`src/rtl/clock_divider_prog_if.sv`:
```
// Control and output bundle of the programmable clock divider.
// The master side drives run/load requests; the slave side is the divider itself.
interface clock_divider_prog_if #(
  parameter int DIV_W = 8
);
  logic             en;
  logic [DIV_W-1:0] div_in;
  logic             div_load;
  logic             clk_out;
  logic             tick;
  logic             running;
  logic [DIV_W-1:0] div_cur;
  logic             upd_done;
  logic             div_err;

  modport master (
    output en, div_in, div_load,
    input  clk_out, tick, running, div_cur, upd_done, div_err
  );

  modport slave (
    input  en, div_in, div_load,
    output clk_out, tick, running, div_cur, upd_done, div_err
  );
endinterface

```
`src/rtl/clock_divider_prog.sv`:
```
// Runtime-programmable integer clock divider with 50% duty for even and odd divisors.
// Divisor changes and stop requests take effect only at output-period boundaries.
module clock_divider_prog #(
  parameter int DIV_W     = 8,
  parameter int DIV_RESET = 6
) (
  input  logic                 clk,
  input  logic                 rst,
  clock_divider_prog_if.slave  bus,
  output logic                 dbg_state_o
);

  typedef enum logic {
    ST_IDLE = 1'b0,
    ST_RUN  = 1'b1
  } state_e;

  state_e           state_q;
  logic [DIV_W-1:0] cnt_q;
  logic [DIV_W-1:0] div_cur_q;
  logic [DIV_W-1:0] pend_q;
  logic             pend_vld_q;
  logic             pos_q;
  logic             neg_q;
  logic             upd_done_q;
  logic             div_err_q;

  logic [DIV_W-1:0] cnt_inc;
  logic [DIV_W:0]   half_ceil;
  logic             load_ok;
  logic             load_bad;
  logic             at_bound;
  logic             apply;

  assign cnt_inc   = cnt_q + DIV_W'(1);
  // Extra bit keeps (N+1) from wrapping when N is the maximum divisor.
  assign half_ceil = ({1'b0, div_cur_q} + (DIV_W+1)'(1)) >> 1;
  assign load_ok   = bus.div_load && (bus.div_in >= DIV_W'(2));
  assign load_bad  = bus.div_load && (bus.div_in <  DIV_W'(2));
  assign at_bound  = (state_q == ST_RUN) && (cnt_q == (div_cur_q - DIV_W'(1)));
  assign apply     = pend_vld_q && ((state_q == ST_IDLE) || at_bound);

  always_ff @(posedge clk or posedge rst) begin
    if (rst) begin
      state_q    <= ST_IDLE;
      cnt_q      <= '0;
      pos_q      <= 1'b0;
      div_cur_q  <= DIV_W'(DIV_RESET);
      pend_q     <= '0;
      pend_vld_q <= 1'b0;
      upd_done_q <= 1'b0;
      div_err_q  <= 1'b0;
    end else begin
      upd_done_q <= 1'b0;
      div_err_q  <= load_bad;
      if (apply) begin
        div_cur_q  <= pend_q;
        pend_vld_q <= 1'b0;
        upd_done_q <= 1'b1;
      end
      // A load on the apply edge becomes the next pending value.
      if (load_ok) begin
        pend_q     <= bus.div_in;
        pend_vld_q <= 1'b1;
      end
      case (state_q)
        ST_IDLE: begin
          cnt_q <= '0;
          pos_q <= 1'b0;
          if (bus.en) begin
            state_q <= ST_RUN;
            pos_q   <= 1'b1;
          end
        end
        ST_RUN: begin
          if (at_bound) begin
            cnt_q <= '0;
            if (bus.en) begin
              pos_q <= 1'b1;
            end else begin
              state_q <= ST_IDLE;
              pos_q   <= 1'b0;
            end
          end else begin
            cnt_q <= cnt_inc;
            pos_q <= ({1'b0, cnt_inc} < half_ceil);
          end
        end
        default: begin
          state_q <= ST_IDLE;
          pos_q   <= 1'b0;
        end
      endcase
    end
  end

  // Half-cycle delayed copy trims the odd-divisor high phase to N/2 clocks.
  always_ff @(negedge clk or posedge rst) begin
    if (rst) begin
      neg_q <= 1'b0;
    end else begin
      neg_q <= pos_q;
    end
  end

  assign bus.clk_out  = div_cur_q[0] ? (pos_q & neg_q) : pos_q;
  assign bus.tick     = (state_q == ST_RUN) && (cnt_q == '0);
  assign bus.running  = (state_q == ST_RUN);
  assign bus.div_cur  = div_cur_q;
  assign bus.upd_done = upd_done_q;
  assign bus.div_err  = div_err_q;
  assign dbg_state_o  = state_q;

endmodule
```
`src/flat_wrapper.sv`:
```
// flat-port wrapper written by rule: the top's interface ports become plain ports
module clock_divider_prog_flat 
#(
  parameter int DIV_W     = 8,
  parameter int DIV_RESET = 6
)
  (clk, rst, dbg_state_o, bus_en, bus_div_in, bus_div_load, bus_clk_out, bus_tick, bus_running, bus_div_cur, bus_upd_done, bus_div_err);
  clock_divider_prog_if #(.DIV_W(DIV_W)) bus_i ();
  input  logic clk;
  input  logic rst;
  output logic dbg_state_o;
  input wire logic [$bits(bus_i.en)-1:0] bus_en;
  input wire logic [$bits(bus_i.div_in)-1:0] bus_div_in;
  input wire logic [$bits(bus_i.div_load)-1:0] bus_div_load;
  output wire logic [$bits(bus_i.clk_out)-1:0] bus_clk_out;
  output wire logic [$bits(bus_i.tick)-1:0] bus_tick;
  output wire logic [$bits(bus_i.running)-1:0] bus_running;
  output wire logic [$bits(bus_i.div_cur)-1:0] bus_div_cur;
  output wire logic [$bits(bus_i.upd_done)-1:0] bus_upd_done;
  output wire logic [$bits(bus_i.div_err)-1:0] bus_div_err;
  assign bus_i.en = bus_en;
  assign bus_i.div_in = bus_div_in;
  assign bus_i.div_load = bus_div_load;
  assign bus_clk_out = bus_i.clk_out;
  assign bus_tick = bus_i.tick;
  assign bus_running = bus_i.running;
  assign bus_div_cur = bus_i.div_cur;
  assign bus_upd_done = bus_i.upd_done;
  assign bus_div_err = bus_i.div_err;
  clock_divider_prog #(.DIV_W(DIV_W), .DIV_RESET(DIV_RESET)) u_core (.clk(clk), .rst(rst), .bus(bus_i), .dbg_state_o(dbg_state_o));
endmodule
```
`config.mk`:
```
export PLATFORM = ihp-sg13g2
export DESIGN_NAME = clock_divider_prog_flat
export DESIGN_NICKNAME = d
export VERILOG_FILES = /design/src/rtl/clock_divider_prog_if.sv /design/src/rtl/clock_divider_prog.sv /design/src/flat_wrapper.sv
export SDC_FILE = /design/constraint.sdc
export NUM_CORES = 1
export LEC_CHECK = 0
export BUFFER_PORTS_ARGS = -buffer_cell sg13g2_buf_2
export CAP_MARGIN = 20
export CORE_MARGIN = 35
export CORE_UTILIZATION = 30
export CTS_BUF_LIST = sg13g2_buf_8
export DETAILED_ROUTE_END_ITERATION = 16
export PLACE_DENSITY = 0.53
export SETUP_SLACK_MARGIN = 0.1
export SLEW_MARGIN = 20
export SYNTH_ARGS = -nofsm -noshare
export SYNTH_HDL_FRONTEND = slang
export SYNTH_SLANG_ARGS = --single-unit
```
`constraint.sdc`:
```
create_clock -name clk -period 1.6 [get_ports clk]
set_input_delay 0.16 -clock clk [delete_from_list [all_inputs] [get_ports clk]]
set_output_delay 0.16 -clock clk [all_outputs]
set_load 0.02 [all_outputs]
```
# After elaboration in Yosys (flattened, before gate mapping)
# Index checks and enable logic that the tools add are counted.
[word_totals]
regBits = 30
in_bits = 12
output_inout_bits = 14
elab_cells = 37
[classes]
add_sub_neg = 3
magnitude_cmp = 3
n_eq_ne = 1
muxes = 11
bitwise = 2
reduce_logical = 8
[op_table]
columns = ["cell", "count"]
rows = [
  ["$pmux W8 S2", 1],
  ["$add A8 B1 Y9 const B", 1],
  ["$add A8 B1 Y8 const B", 1],
  ["$eq A8 B8 Y1", 1],
  ["$ge A8 B2 Y1 const B", 1],
  ["$logic_not A8 Y1", 1],
  ["$lt A8 B2 Y1 const B", 1],
  ["$lt A8 B8 Y1", 1],
  ["$mux W8", 1],
  ["$sub A8 B1 Y8 const B", 1],
  ["$mux W1", 7],
  ["$logic_and A1 B1 Y1", 5],
  ["$pmux W1 S2", 2],
  ["$reduce_bool A2 Y1", 1],
  ["$and A1 B1 Y1", 1],
  ["$logic_or A1 B1 Y1", 1],
  ["$not A1 Y1", 1],
]

# Depth between registers and ports, before layout
# Gate-level depths: netlist (run 1).
[logic_depth]
word_depth = 7
ltp_mapped = 9
depth_no_buf = 7

==> out/summary.txt, run 1 <==
======================================================================================
Run status .............................................................. finished, final reports clean
Number of antenna violations at the first check in global routing .......            0
Post-route cell area ....................................................  0.00400 mm²
Cells traversed along the worst timing path ............................. nand2b_1 -> and2_1 -> buf_8
Arrival time worst endpoint .............................................      1.42 ns
Area contributors post-synth ............................................ dfrbpq_1 (44%), mux2_1 (8.7%), xnor2_1 (5.2%), o21ai_1 (3.3%), and2_1 (3.0%)
Sinks on the clock net ..................................................           30
Largest buffer count on any clock path ..................................            2
Leading cell types by count after synthesis ............................. dfrbpq_1 (30), inv_1 (18), mux2_1 (16)
Leakage power summed over all cells .....................................       438 nW
First-pass iteration count of the detailed router .......................            4
Detailed-route DRC error count ..........................................            0
Cell row count ..........................................................           27
Clock root buffer master ................................................        buf_8
Worst Setup End Kind ....................................................  output port
Pin count of the biggest net entering global routing ....................            9
Tapcells inserted .......................................................            0
Least-Margin Pin Slew ...................................................     0.358 ns
Compound-Gate Fraction of Synth Area ....................................        8.54%
Post-synthesis share of cell area spent on xor and xnor gates ...........        6.09%
Critical-path maximum fanout ............................................            1
Initial DRC count .......................................................           38
Number of max-fanout violations in the final report .....................            0
Routed WL ...............................................................      7030 µm
Setup TNS ...............................................................         0 ns
Die W ...................................................................       175 µm
TritonCTS buffer count ..................................................            9
GRT Max-Usage Layer .....................................................       Metal2
Metal3 Track Usage GR ...................................................        5.52%
Unrepaired setup endpoints after global routing .........................          yes
Antenna-violating nets left .............................................            0
Setup-violating endpoint count in the final report ......................            0
Number of buffer and inverter instances along the worst setup path ......            1
Starting density of the core ............................................        31.1%
CP Data Required Time ...................................................      1.44 ns
WL/cell .................................................................      26.1 µm
Diode count .............................................................            0
First-pass GRT wire length ..............................................     10800 µm
Final count of pins violating max slew ..................................            0
Post-synthesis cell type with the largest combined area .................     dfrbpq_1
Via count ...............................................................         1590
Placeable Area ..........................................................   0.0107 mm²
Metal2 demand-to-capacity share in global routing .......................        7.25%
Flip-flop and latch count after synthesis ...............................           30
Residual overflow from global routing ...................................            0
Worst slew margin relative to its limit .................................        85.7%
Post-Syn Instances ......................................................          211
Vert. Die Dim ...........................................................       175 µm
Post-synthesis average cell area ........................................     15.8 µm²
Worst Skew ..............................................................    0.0314 ns
Max stage delay on crit path ............................................      0.17 ns
Kind of path behind the tightest hold check ............................. input pin to register
Via count of the first global-routing pass ..............................         1615
Simple logic cell fraction of the synthesized area ......................        26.6%
Quantity of hold-fixing buffers added after cts .........................            0
Top Ports ...............................................................           26
Areal power density over the cells ......................................   914 mW/mm²
Total power .............................................................      3.65 mW
Reg clk slew, reported paths ............................................      0.02 ns
Post-synthesis mux area share ...........................................        8.71%
Maximum Capacitance Violations ..........................................            0
Area of the die .........................................................   0.0308 mm²
Global Route Usage Sum ..................................................        3.15%
Count of yosys warnings during synthesis ................................            1
Detailed placer's ending HPWL ...........................................      5480 µm
Vias per inst ...........................................................         5.91
Number of port buffers ..................................................           25
Clock H-tree levels .....................................................            3
Combinational family with the most area after synthesis ................. simple AND/OR/NAND/NOR gates
Cell area after technology mapping ......................................  0.00333 mm²
Metal4 Usage GRT ........................................................           0%
Kind of start point of the critical path ................................     register
Count of final hold-check violations ....................................            0
Weighted congestion reported at the end of routability-driven placement .        0.504
Net count of the mapped netlist .........................................          223
Count leader, synth .....................................................     dfrbpq_1
Instance area after placement ...........................................  0.00365 mm²
Clock Latency Late Sink .................................................      0.20 ns
Top-area cell type share of the netlist area ............................        44.1%
Fraction of layout cells with a size suffix above 1 .....................        20.4%
VDD IR max ..............................................................      6.71 mV
Slowest-stage cell, CP ..................................................     dfrbpq_1
Largest delay share family, worst path ..................................   flip-flops
TritonCTS clock tree ....................................................        built
Net total in the final layout ...........................................          280
Sequential share of the synthesized area ................................        44.1%
Number of unique standard cell types used by synthesis ..................           30
Type of the setup path with the least slack ............................. register to output port
Primary flip-flop cell chosen by synthesis mapping ......................     dfrbpq_1
Layout Area Growth over Synthesis .......................................        19.9%
======================================================================================
sequential cells by signal, indices dropped and copies added, names as in the netlist:
register             cells
u_core.pend_q            8
u_core.pend_vld_q        1
u_core.bus.running       1
u_core.pos_q             1
u_core.bus.div_cur       8
u_core.bus.div_err       1
u_core.cnt_q             8
u_core.bus.upd_done      1
u_core.neg_q             1
layout by cell type (no fill, tap or decap), types with 3 or more instances in the layout:
master    synthesis  routed
buf_2             4      30
dfrbpq_1         30      27
buf_1             7      25
inv_1            18      20
mux2_1           16      16
nand2_1          12      12
o21ai_1          12      12
xnor2_1          12      12
and2_1           11      11
buf_8             0      10
nor2b_1           8       8
nor2_1            9       8
nand2b_1          9       8
nand3_1           8       8
a21oi_1           9       8
or2_1             7       7
nand4_1           6       6
nor4_1            4       4
nor3_1            5       4
a221oi_1          4       4
or4_1             3       3
and3_2            3       3
dfrbpq_2          0       3
worst min-delay path, delay by kind of cell:
| family | cells | cell delay, ns |
|---|---|---|
| and+or+nand+nor | 1 | 0.03 |
| AOI/OAI and AO/OA | 1 | 0.04 |
| buffers and inverters | 1 | 0.06 |
power by group:
group          switching (mW)  total (mW)  internal [mW]
registers               0.203        1.55           1.35
clock network           0.225       0.644          0.419
logic                   0.735        1.46          0.725
total                    1.16        3.65           2.49
through the flow:
| stage | hold WS (ns) | setup WS [ns] | util, % | std cells |
|---|---|---|---|---|
| 3_5_place_dp | 0.297 | 0.0511 | 34.0 | 249 |
| 6_report | 0.159 | 0.0191 | 37.3 | 269 |
| 4_1_cts | 0.146 | -0.00838 | 36.5 | 264 |
| 3_3_place_gp | 0.297 | 0.117 | 34.0 | 249 |
| 5_1_grt | 0.143 | -0.0311 | 37.3 | 269 |
| 2_1_floorplan | 0.247 | 0.207 | - | 211 |
worst paths after layout:
kind                                            start                     to  slack, ns  cells after the start
worst max register to register  u_core.bus.div_cur[0]  u_core.bus.div_cur[1]       0.16                      9
min in group asynchronous                         rst  u_core.bus.div_cur[3]       0.41                      3
worst max-delay path                     u_core.neg_q            bus_clk_out       0.02                      3
worst min-delay path                    bus_div_in[2]       u_core.pend_q[2]       0.16                      3
max in group asynchronous                         rst           u_core.neg_q       0.63                      2
worst min register to register        u_core.cnt_q[0]        u_core.cnt_q[0]       0.29                      1
layout make-up:
cell class                 count  area [µm²]
clock buffer                   9         212
clock inverter                 4        21.8
fill                         705        6730
inverter                      17        94.3
multi-input combinational    151        1690
sequential                    30        1480
timing repair buffer          58         506
cells by family after synthesis:
group,Yosys count
buf+inv,30
simple gates,93
mux,16
xor+xnor,14
compound gates,28
flops,30
layer usage:
layer	vias to the layer above	share of wire, %	routed length, µm
Metal2	712	52	3620
Metal4	0	1.4	96
Metal1	862	-	-
Metal5	-	0	0
Metal3	16	47	3310
timing repair:
item / CTS / global route
pin swaps: 0 / 6
setup buffers: 3 / 5
gates resized for setup: 2 / 14
endpoints found under the setup margin: 14 / 15
No activity file was read; power rests on OpenSTA's default activity.
==> inputs of run 2 (changes only) <==
--- a/config.mk
+++ b/config.mk
@@ -9,7 +9,7 @@
 export CAP_MARGIN = 20
 export CORE_MARGIN = 35
 export CORE_UTILIZATION = 30
-export CTS_BUF_LIST = sg13g2_buf_8
+export CTS_BUF_LIST = sg13g2_buf_4
 export DETAILED_ROUTE_END_ITERATION = 16
 export PLACE_DENSITY = 0.53
 export SETUP_SLACK_MARGIN = 0.1
==> run 2 against run 1 <==
Compared with the run above: setup slack lost 0.014 ns; critical path depth did not move; global-route usage about the same; register-to-register slack improved by 0.03 ns; first-iteration DRC count shrank 24%; final area shrank 3.1%; die area unchanged; cell count decreased by 1.5%; hold slack got worse by 0.053 ns.
==> out/summary.txt, run 2 (synthesis gave the netlist of run 1 again) <==
======================================================================================
Number of antenna violations at the first check in global routing .......            0
TritonCTS buffer count ..................................................            9
Via count ...............................................................         1565
Worst Setup End Kind ....................................................  output port
Worst slew margin relative to its limit .................................        85.7%
Areal power density over the cells ......................................   868 mW/mm²
Leading cell type in the layout, fill and taps excluded .................        buf_2
Via count of the first global-routing pass ..............................         1606
Worst Skew ..............................................................   0.00884 ns
Least-Margin Pin Slew ...................................................     0.358 ns
Top Ports ...............................................................           26
Pre-CTS setup slack .....................................................    0.0511 ns
Area occupied by multi-input gates ......................................  0.00167 mm²
Clock H-tree levels .....................................................            3
WL/cell .................................................................      25.9 µm
Setup-violating endpoint count in the final report ......................            0
Clock Latency Late Sink .................................................      0.22 ns
Vias per inst ...........................................................         5.91
Sequential cell area in the final layout ................................  0.00148 mm²
Area of the die .........................................................   0.0308 mm²
Most frequent cells in the layout ....................................... buf_2 (27), dfrbpq_1 (25), buf_1 (24)
Metal4 wire len .........................................................        85 µm
DRT Metal2 WL ...........................................................      3490 µm
Kind of path behind the tightest hold check ............................. input pin to register
Count of final hold-check violations ....................................            0
Max stage delay on crit path ............................................      0.17 ns
Initial DRC count .......................................................           29
Sinks on the clock net ..................................................           30
Setup WS post-layout ....................................................   0.00493 ns
Top Layer Used ..........................................................       Metal4
First-pass iteration count of the detailed router .......................            4
Number of max-fanout violations in the final report .....................            0
Cells traversed along the worst timing path ............................. nand2b_1 -> and2_1 -> buf_8
Leakage power summed over all cells .....................................       442 nW
Residual overflow from global routing ...................................            0
Critical-path maximum fanout ............................................            1
Amount of wire on Metal3 after detailed routing .........................      3290 µm
Detailed-route DRC error count ..........................................            0
Pin count of the biggest net entering global routing ....................            9
Antenna-violating nets left .............................................            0
Placeable Area ..........................................................   0.0107 mm²
Number of port buffers ..................................................           25
Final count of pins violating max slew ..................................            0
Post-route insts no fill ................................................          265
Cell row count ..........................................................           27
Largest buffer count on any clock path ..................................            2
Unrepaired setup endpoints after global routing .........................          yes
Core occupancy in the finished layout ...................................        36.1%
Run status .............................................................. finished, final reports clean
Post-route cell area ....................................................  0.00387 mm²
Largest delay share family, worst path ..................................   flip-flops
Reg clk slew, reported paths ............................................      0.04 ns
Detailed placer's ending HPWL ...........................................      5480 µm
Post-placement cell count ...............................................          249
Diode count .............................................................            0
Tapcells inserted .......................................................            0
Quantity of hold-fixing buffers added after cts .........................            0
Starting density of the core ............................................        31.1%
Routed WL ...............................................................      6860 µm
Die W ...................................................................       175 µm
Global Route Usage Sum ..................................................        3.12%
Maximum Capacitance Violations ..........................................            0
Fin Hold WS .............................................................     0.106 ns
Fraction of layout cells with a size suffix above 1 .....................        19.6%
Slowest-stage cell, CP ..................................................     dfrbpq_1
TritonCTS clock tree ....................................................        built
Count of fill cells added during filler insertion .......................          715
Vert. Die Dim ...........................................................       175 µm
Clock root buffer master ................................................        buf_4
VDD IR max ..............................................................      7.04 mV
Instance area after placement ...........................................  0.00365 mm²
Arrival time worst endpoint .............................................      1.44 ns
Weighted congestion reported at the end of routability-driven placement .        0.504
Kind of start point of the critical path ................................     register
Number of buffer and inverter instances along the worst setup path ......            1
CP Data Required Time ...................................................      1.44 ns
Layout Area Growth over Synthesis .......................................        16.2%
Type of the setup path with the least slack ............................. register to output port
Net total in the final layout ...........................................          276
First-pass GRT wire length ..............................................     10600 µm
======================================================================================
## run 2: cell types whose count changed in the layout (fill, tap and decap cells not counted), moves of 2 or more
cell | previous run | this run
buf_2 | 30 | 27
buf_4 | 2 | 11
buf_8 | 10 | 1
dfrbpq_1 | 27 | 25
dfrbpq_2 | 3 | 5
## run 2: worst min-delay path, cell delays in order
cell and delay [ns]:
buf_2 0.06, nand2_1 0.03, o21ai_1 0.04
## run 2: final timing paths
| kind | to | slack, ns | cells past startpoint | startpoint |
|---|---|---|---|---|
| setup / recovery | bus_clk_out | 0.005 | 3 | u_core.neg_q |
| min in group asynchronous | u_core.bus.div_cur[3] | 0.36 | 3 | rst |
| setup reg to reg | u_core.bus.div_cur[7] | 0.19 | 8 | u_core.bus.div_cur[0] |
| max in group asynchronous | u_core.neg_q | 0.64 | 2 | rst |
| hold / removal | u_core.pend_q[2] | 0.11 | 3 | bus_div_in[2] |
| hold reg to reg | u_core.cnt_q[0] | 0.29 | 1 | u_core.cnt_q[0] |
## run 2: cell type report
cell class / instances / share of cell area, %
Multi-Input combinational cell: 151 / 43.2
Sequential cell: 30 / 38.2
Timing Repair Buffer: 54 / 12.2
Clock buffer: 9 / 3.37
Inverter: 17 / 2.48
Clock inverter: 4 / 0.562
## run 2: routing by layer
layer	up-vias	track usage [%]
Metal2	704	7.04
Metal3	12	5.58
Metal1	849	-
Metal4	0	0
Metal5	-	0
## run 2: what timing repair did
| action | 4_1_cts | 5_1_grt |
|---|---|---|
| resized for setup | 3 | 10 |
| setup buffers | 0 | 4 |
| pin swaps | 0 | 3 |
| endpoints found under the setup margin | 14 | 15 |
## run 2: power breakdown
group | total, mW | internal, mW | switching [mW]
combinational | 1.41 | 0.701 | 0.711
clock | 0.401 | 0.213 | 0.188
sequential | 1.55 | 1.35 | 0.200
total | 3.36 | 2.26 | 1.10
## run 2: per-stage QoR
stage | TNS (ns) | power [mW]
floorplan | 0 | 2.50
global placement | 0 | 2.90
detailed placement | 0 | 2.91
CTS | -0.0241 | 3.35
global route | -0.0566 | 3.60
finish | 0 | 3.36
==> inputs of run 3 (changes only) <==
--- a/config.mk
+++ b/config.mk
@@ -5,6 +5,7 @@
 export SDC_FILE = /design/constraint.sdc
 export NUM_CORES = 1
 export LEC_CHECK = 0
+export ABC_AREA = 1
 export BUFFER_PORTS_ARGS = -buffer_cell sg13g2_buf_2
 export CAP_MARGIN = 20
 export CORE_MARGIN = 35
@@ -12,6 +13,7 @@
 export CTS_BUF_LIST = sg13g2_buf_4
 export DETAILED_ROUTE_END_ITERATION = 16
 export PLACE_DENSITY = 0.53
+export RECOVER_POWER = 100
 export SETUP_SLACK_MARGIN = 0.1
 export SLEW_MARGIN = 20
 export SYNTH_ARGS = -nofsm -noshare
==> constraint.sdc (replaced) <==
create_clock -name clk -period 1.7 [get_ports clk]
set_input_delay 0.17 -clock clk [delete_from_list [all_inputs] [get_ports clk]]
set_output_delay 0.17 -clock clk [all_outputs]
set_load 0.02 [all_outputs]
==> run 3 against run 2 <==
Compared with the run above: power fell by 13%; clock skew fell by 0.00097 ns; sequential power fell by 6%; flip-flop and latch count did not move; global-route usage fell by 0.12 points; register-to-register slack improved by 0.04 ns; synthesized area fell by 5.4%; cell count rose by 7.5%; critical path depth did not move; combinational power fell by 23%; count of clock-buffer cells in the layout did not move; setup slack improved by 0.10 ns; largest power group unchanged; highest routed layer unchanged.
==> out/summary.txt, run 3 <==
======================================================================================
Total power .............................................................      2.92 mW
Sequential share of the synthesized area ................................        46.6%
Area contributors post-synth ............................................ dfrbpq_1 (47%), nand2_1 (17%), nand3_1 (6.9%), nor2_1 (5.3%), inv_1 (4.0%)
WL/cell .................................................................      21.8 µm
TritonCTS buffer count ..................................................            9
Net total in the final layout ...........................................          296
Leakage power summed over all cells .....................................       411 nW
Critical-path maximum fanout ............................................            1
Reg clk slew, reported paths ............................................      0.04 ns
Post-Syn Instances ......................................................          229
Leading cell type in the layout, fill and taps excluded .................      nand2_1
Global Route Usage Sum ..................................................        3.00%
TritonCTS clock tree ....................................................        built
Fin Hold WS .............................................................     0.108 ns
Layout Area Growth over Synthesis .......................................        15.9%
Top-area cell type share of the netlist area ............................        46.6%
Count of final hold-check violations ....................................            0
CP Data Required Time ...................................................      1.53 ns
Maximum Capacitance Violations ..........................................            0
Via count of the first global-routing pass ..............................         1519
Flip-flop and latch count after synthesis ...............................           30
Weighted congestion reported at the end of routability-driven placement .        0.507
Largest buffer count on any clock path ..................................            2
Final count of pins violating max slew ..................................            0
Unrepaired setup endpoints after global routing .........................          yes
Leading cell types by count after synthesis ............................. nand2_1 (76), dfrbpq_1 (30), nand3_1 (24)
Number of antenna violations at the first check in global routing .......            0
First-pass GRT wire length ..............................................      9610 µm
Vias per inst ...........................................................         5.18
Count of yosys warnings during synthesis ................................            1
Core occupancy in the finished layout ...................................        36.4%
Most frequent cells in the layout ....................................... nand2_1 (76), buf_1 (32), dfrbpq_1 (27)
Number of unique standard cell types used by synthesis ..................           24
Post-synthesis average cell area ........................................     13.8 µm²
Run status .............................................................. finished, final reports clean
Type of the setup path with the least slack ............................. register to output port
Kind of path behind the tightest hold check ............................. input pin to register
Clock H-tree levels .....................................................            3
Detailed placer's ending HPWL ...........................................      4990 µm
Kind of start point of the critical path ................................     register
Diode count .............................................................            0
Vert. Die Dim ...........................................................       173 µm
Origin of the critical flop-to-flop path ................................ u_core.bus.div_cur[0]
Number of port buffers ..................................................           25
Routed WL ...............................................................      6200 µm
First-pass iteration count of the detailed router .......................            4
Least-Margin Pin Slew ...................................................     0.298 ns
Cell row count ..........................................................           26
Top Ports ...............................................................           26
Setup-violating endpoint count in the final report ......................            0
Arrival time worst endpoint .............................................      1.42 ns
Number of max-fanout violations in the final report .....................            0
Sinks on the clock net ..................................................           30
Areal power density over the cells ......................................   798 mW/mm²
Cell area after technology mapping ......................................  0.00316 mm²
Clock root buffer master ................................................        buf_4
Setup TNS ...............................................................         0 ns
Via count ...............................................................         1475
Worst Setup End Kind ....................................................  output port
First element of the critical path ...................................... u_core.neg_q
Area of the die .........................................................   0.0298 mm²
Detailed-route DRC error count ..........................................            0
Beginning of the worst hold path ........................................ bus_div_load
Post-synthesis cell type with the largest combined area .................     dfrbpq_1
Primary flip-flop cell chosen by synthesis mapping ......................     dfrbpq_1
Fraction of layout cells with a size suffix above 1 .....................        13.3%
Pin count of the biggest net entering global routing ....................            9
Residual overflow from global routing ...................................            0
Initial DRC count .......................................................           62
Count leader, synth .....................................................      nand2_1
Worst Skew ..............................................................   0.00787 ns
Tapcells inserted .......................................................            0
Worst slew margin relative to its limit .................................        88.1%
VDD IR max ..............................................................      9.70 mV
Net count of the mapped netlist .........................................          241
Starting density of the core ............................................        31.4%
Placeable Area ..........................................................   0.0100 mm²
Antenna-violating nets left .............................................            0
Clock Latency Late Sink .................................................      0.22 ns
Die W ...................................................................       173 µm
======================================================================================
[run 3: cell count changes in the layout (fill, tap and decap cells not counted), moves of 6 or more]
cell and delta:
and2_1 -10, nand3_1 +16, nand2_1 +64, or2_1 -7, buf_2 -13, o21ai_1 -10, inv_1 +7, buf_1 +8
nor2_1 +14, nand2_2 +6, mux2_1 -12
[run 3: layout make-up]
cell class / instances / area [µm²]
Timing Repair Buffer: 48 / 397
Clock buffer: 9 / 131
Clock inverter: 4 / 21.8
Inverter: 23 / 138
Multi-Input combinational cell: 171 / 1490
Sequential cell: 30 / 1480
Fill cell: 680 / 6390
[run 3: power breakdown]
group          internal [mW]  switching (mW)  total, mW
combinational          0.443           0.650       1.09
sequential              1.27           0.175       1.45
clock                  0.200           0.178      0.379
[run 3: what timing repair did]
| action | CTS | global route |
|---|---|---|
| setup buffers | 1 | 8 |
| pin swaps | 2 | 4 |
| gates cloned | 0 | 0 |
| setup endpoints to repair | 12 | 20 |
| gates resized for setup | 1 | 8 |
| hold buffers | 0 | 0 |
[run 3: routing by layer]
| metal | part of all wire, % | vias to the layer above | track usage [%] | wire length, µm |
|---|---|---|---|---|
| Metal5 | 0 | - | 0 | 0 |
| Metal4 | 1.0 | 0 | 0 | 65 |
| Metal3 | 48 | 10 | 5.55 | 2970 |
| Metal2 | 51 | 607 | 6.52 | 3170 |
| Metal1 | - | 858 | - | - |
[run 3: cell families (layout without fill, tap and decap cells)]
kind of cell,after synthesis,count (layout),share of synthesized area (%)
DFF,30,30,46.6
AOI/OAI and AO/OA,9,9,2.64
and+or+nand+nor,149,149,38.1
buffers and inverters,28,84,6.21
muxes,4,4,2.30
xor gates and xnor gates,9,9,4.14
[run 3: final timing paths]
kind	endpoint	cells past startpoint	slack [ns]
worst min-delay path	u_core.bus.div_err	2	0.11
max in group asynchronous	u_core.neg_q	2	0.63
min in group asynchronous	u_core.bus.div_cur[5]	3	0.42
worst max-delay path	bus_clk_out	3	0.11
worst max register to register	u_core.bus.div_cur[6]	15	0.23
worst min register to register	u_core.bus.div_cur[4]	2	0.29
[run 3: stage by stage]
stage	setup WS (ns)	instance area [µm²]	std cells
after floorplan	0.247	3160	229
after global placement	0.135	3430	264
after detailed placement	0.0735	3430	264
after CTS	0.0752	3590	277
after global routing	0.0255	3660	285
final	0.109	3660	285
[run 3: worst max-delay path, stage by stage, from the launching register on]
cell,delay [ns]
dfrbpq_1,0.17
nor2_1,0.03
nor2b_1,0.06
buf_2,0.11
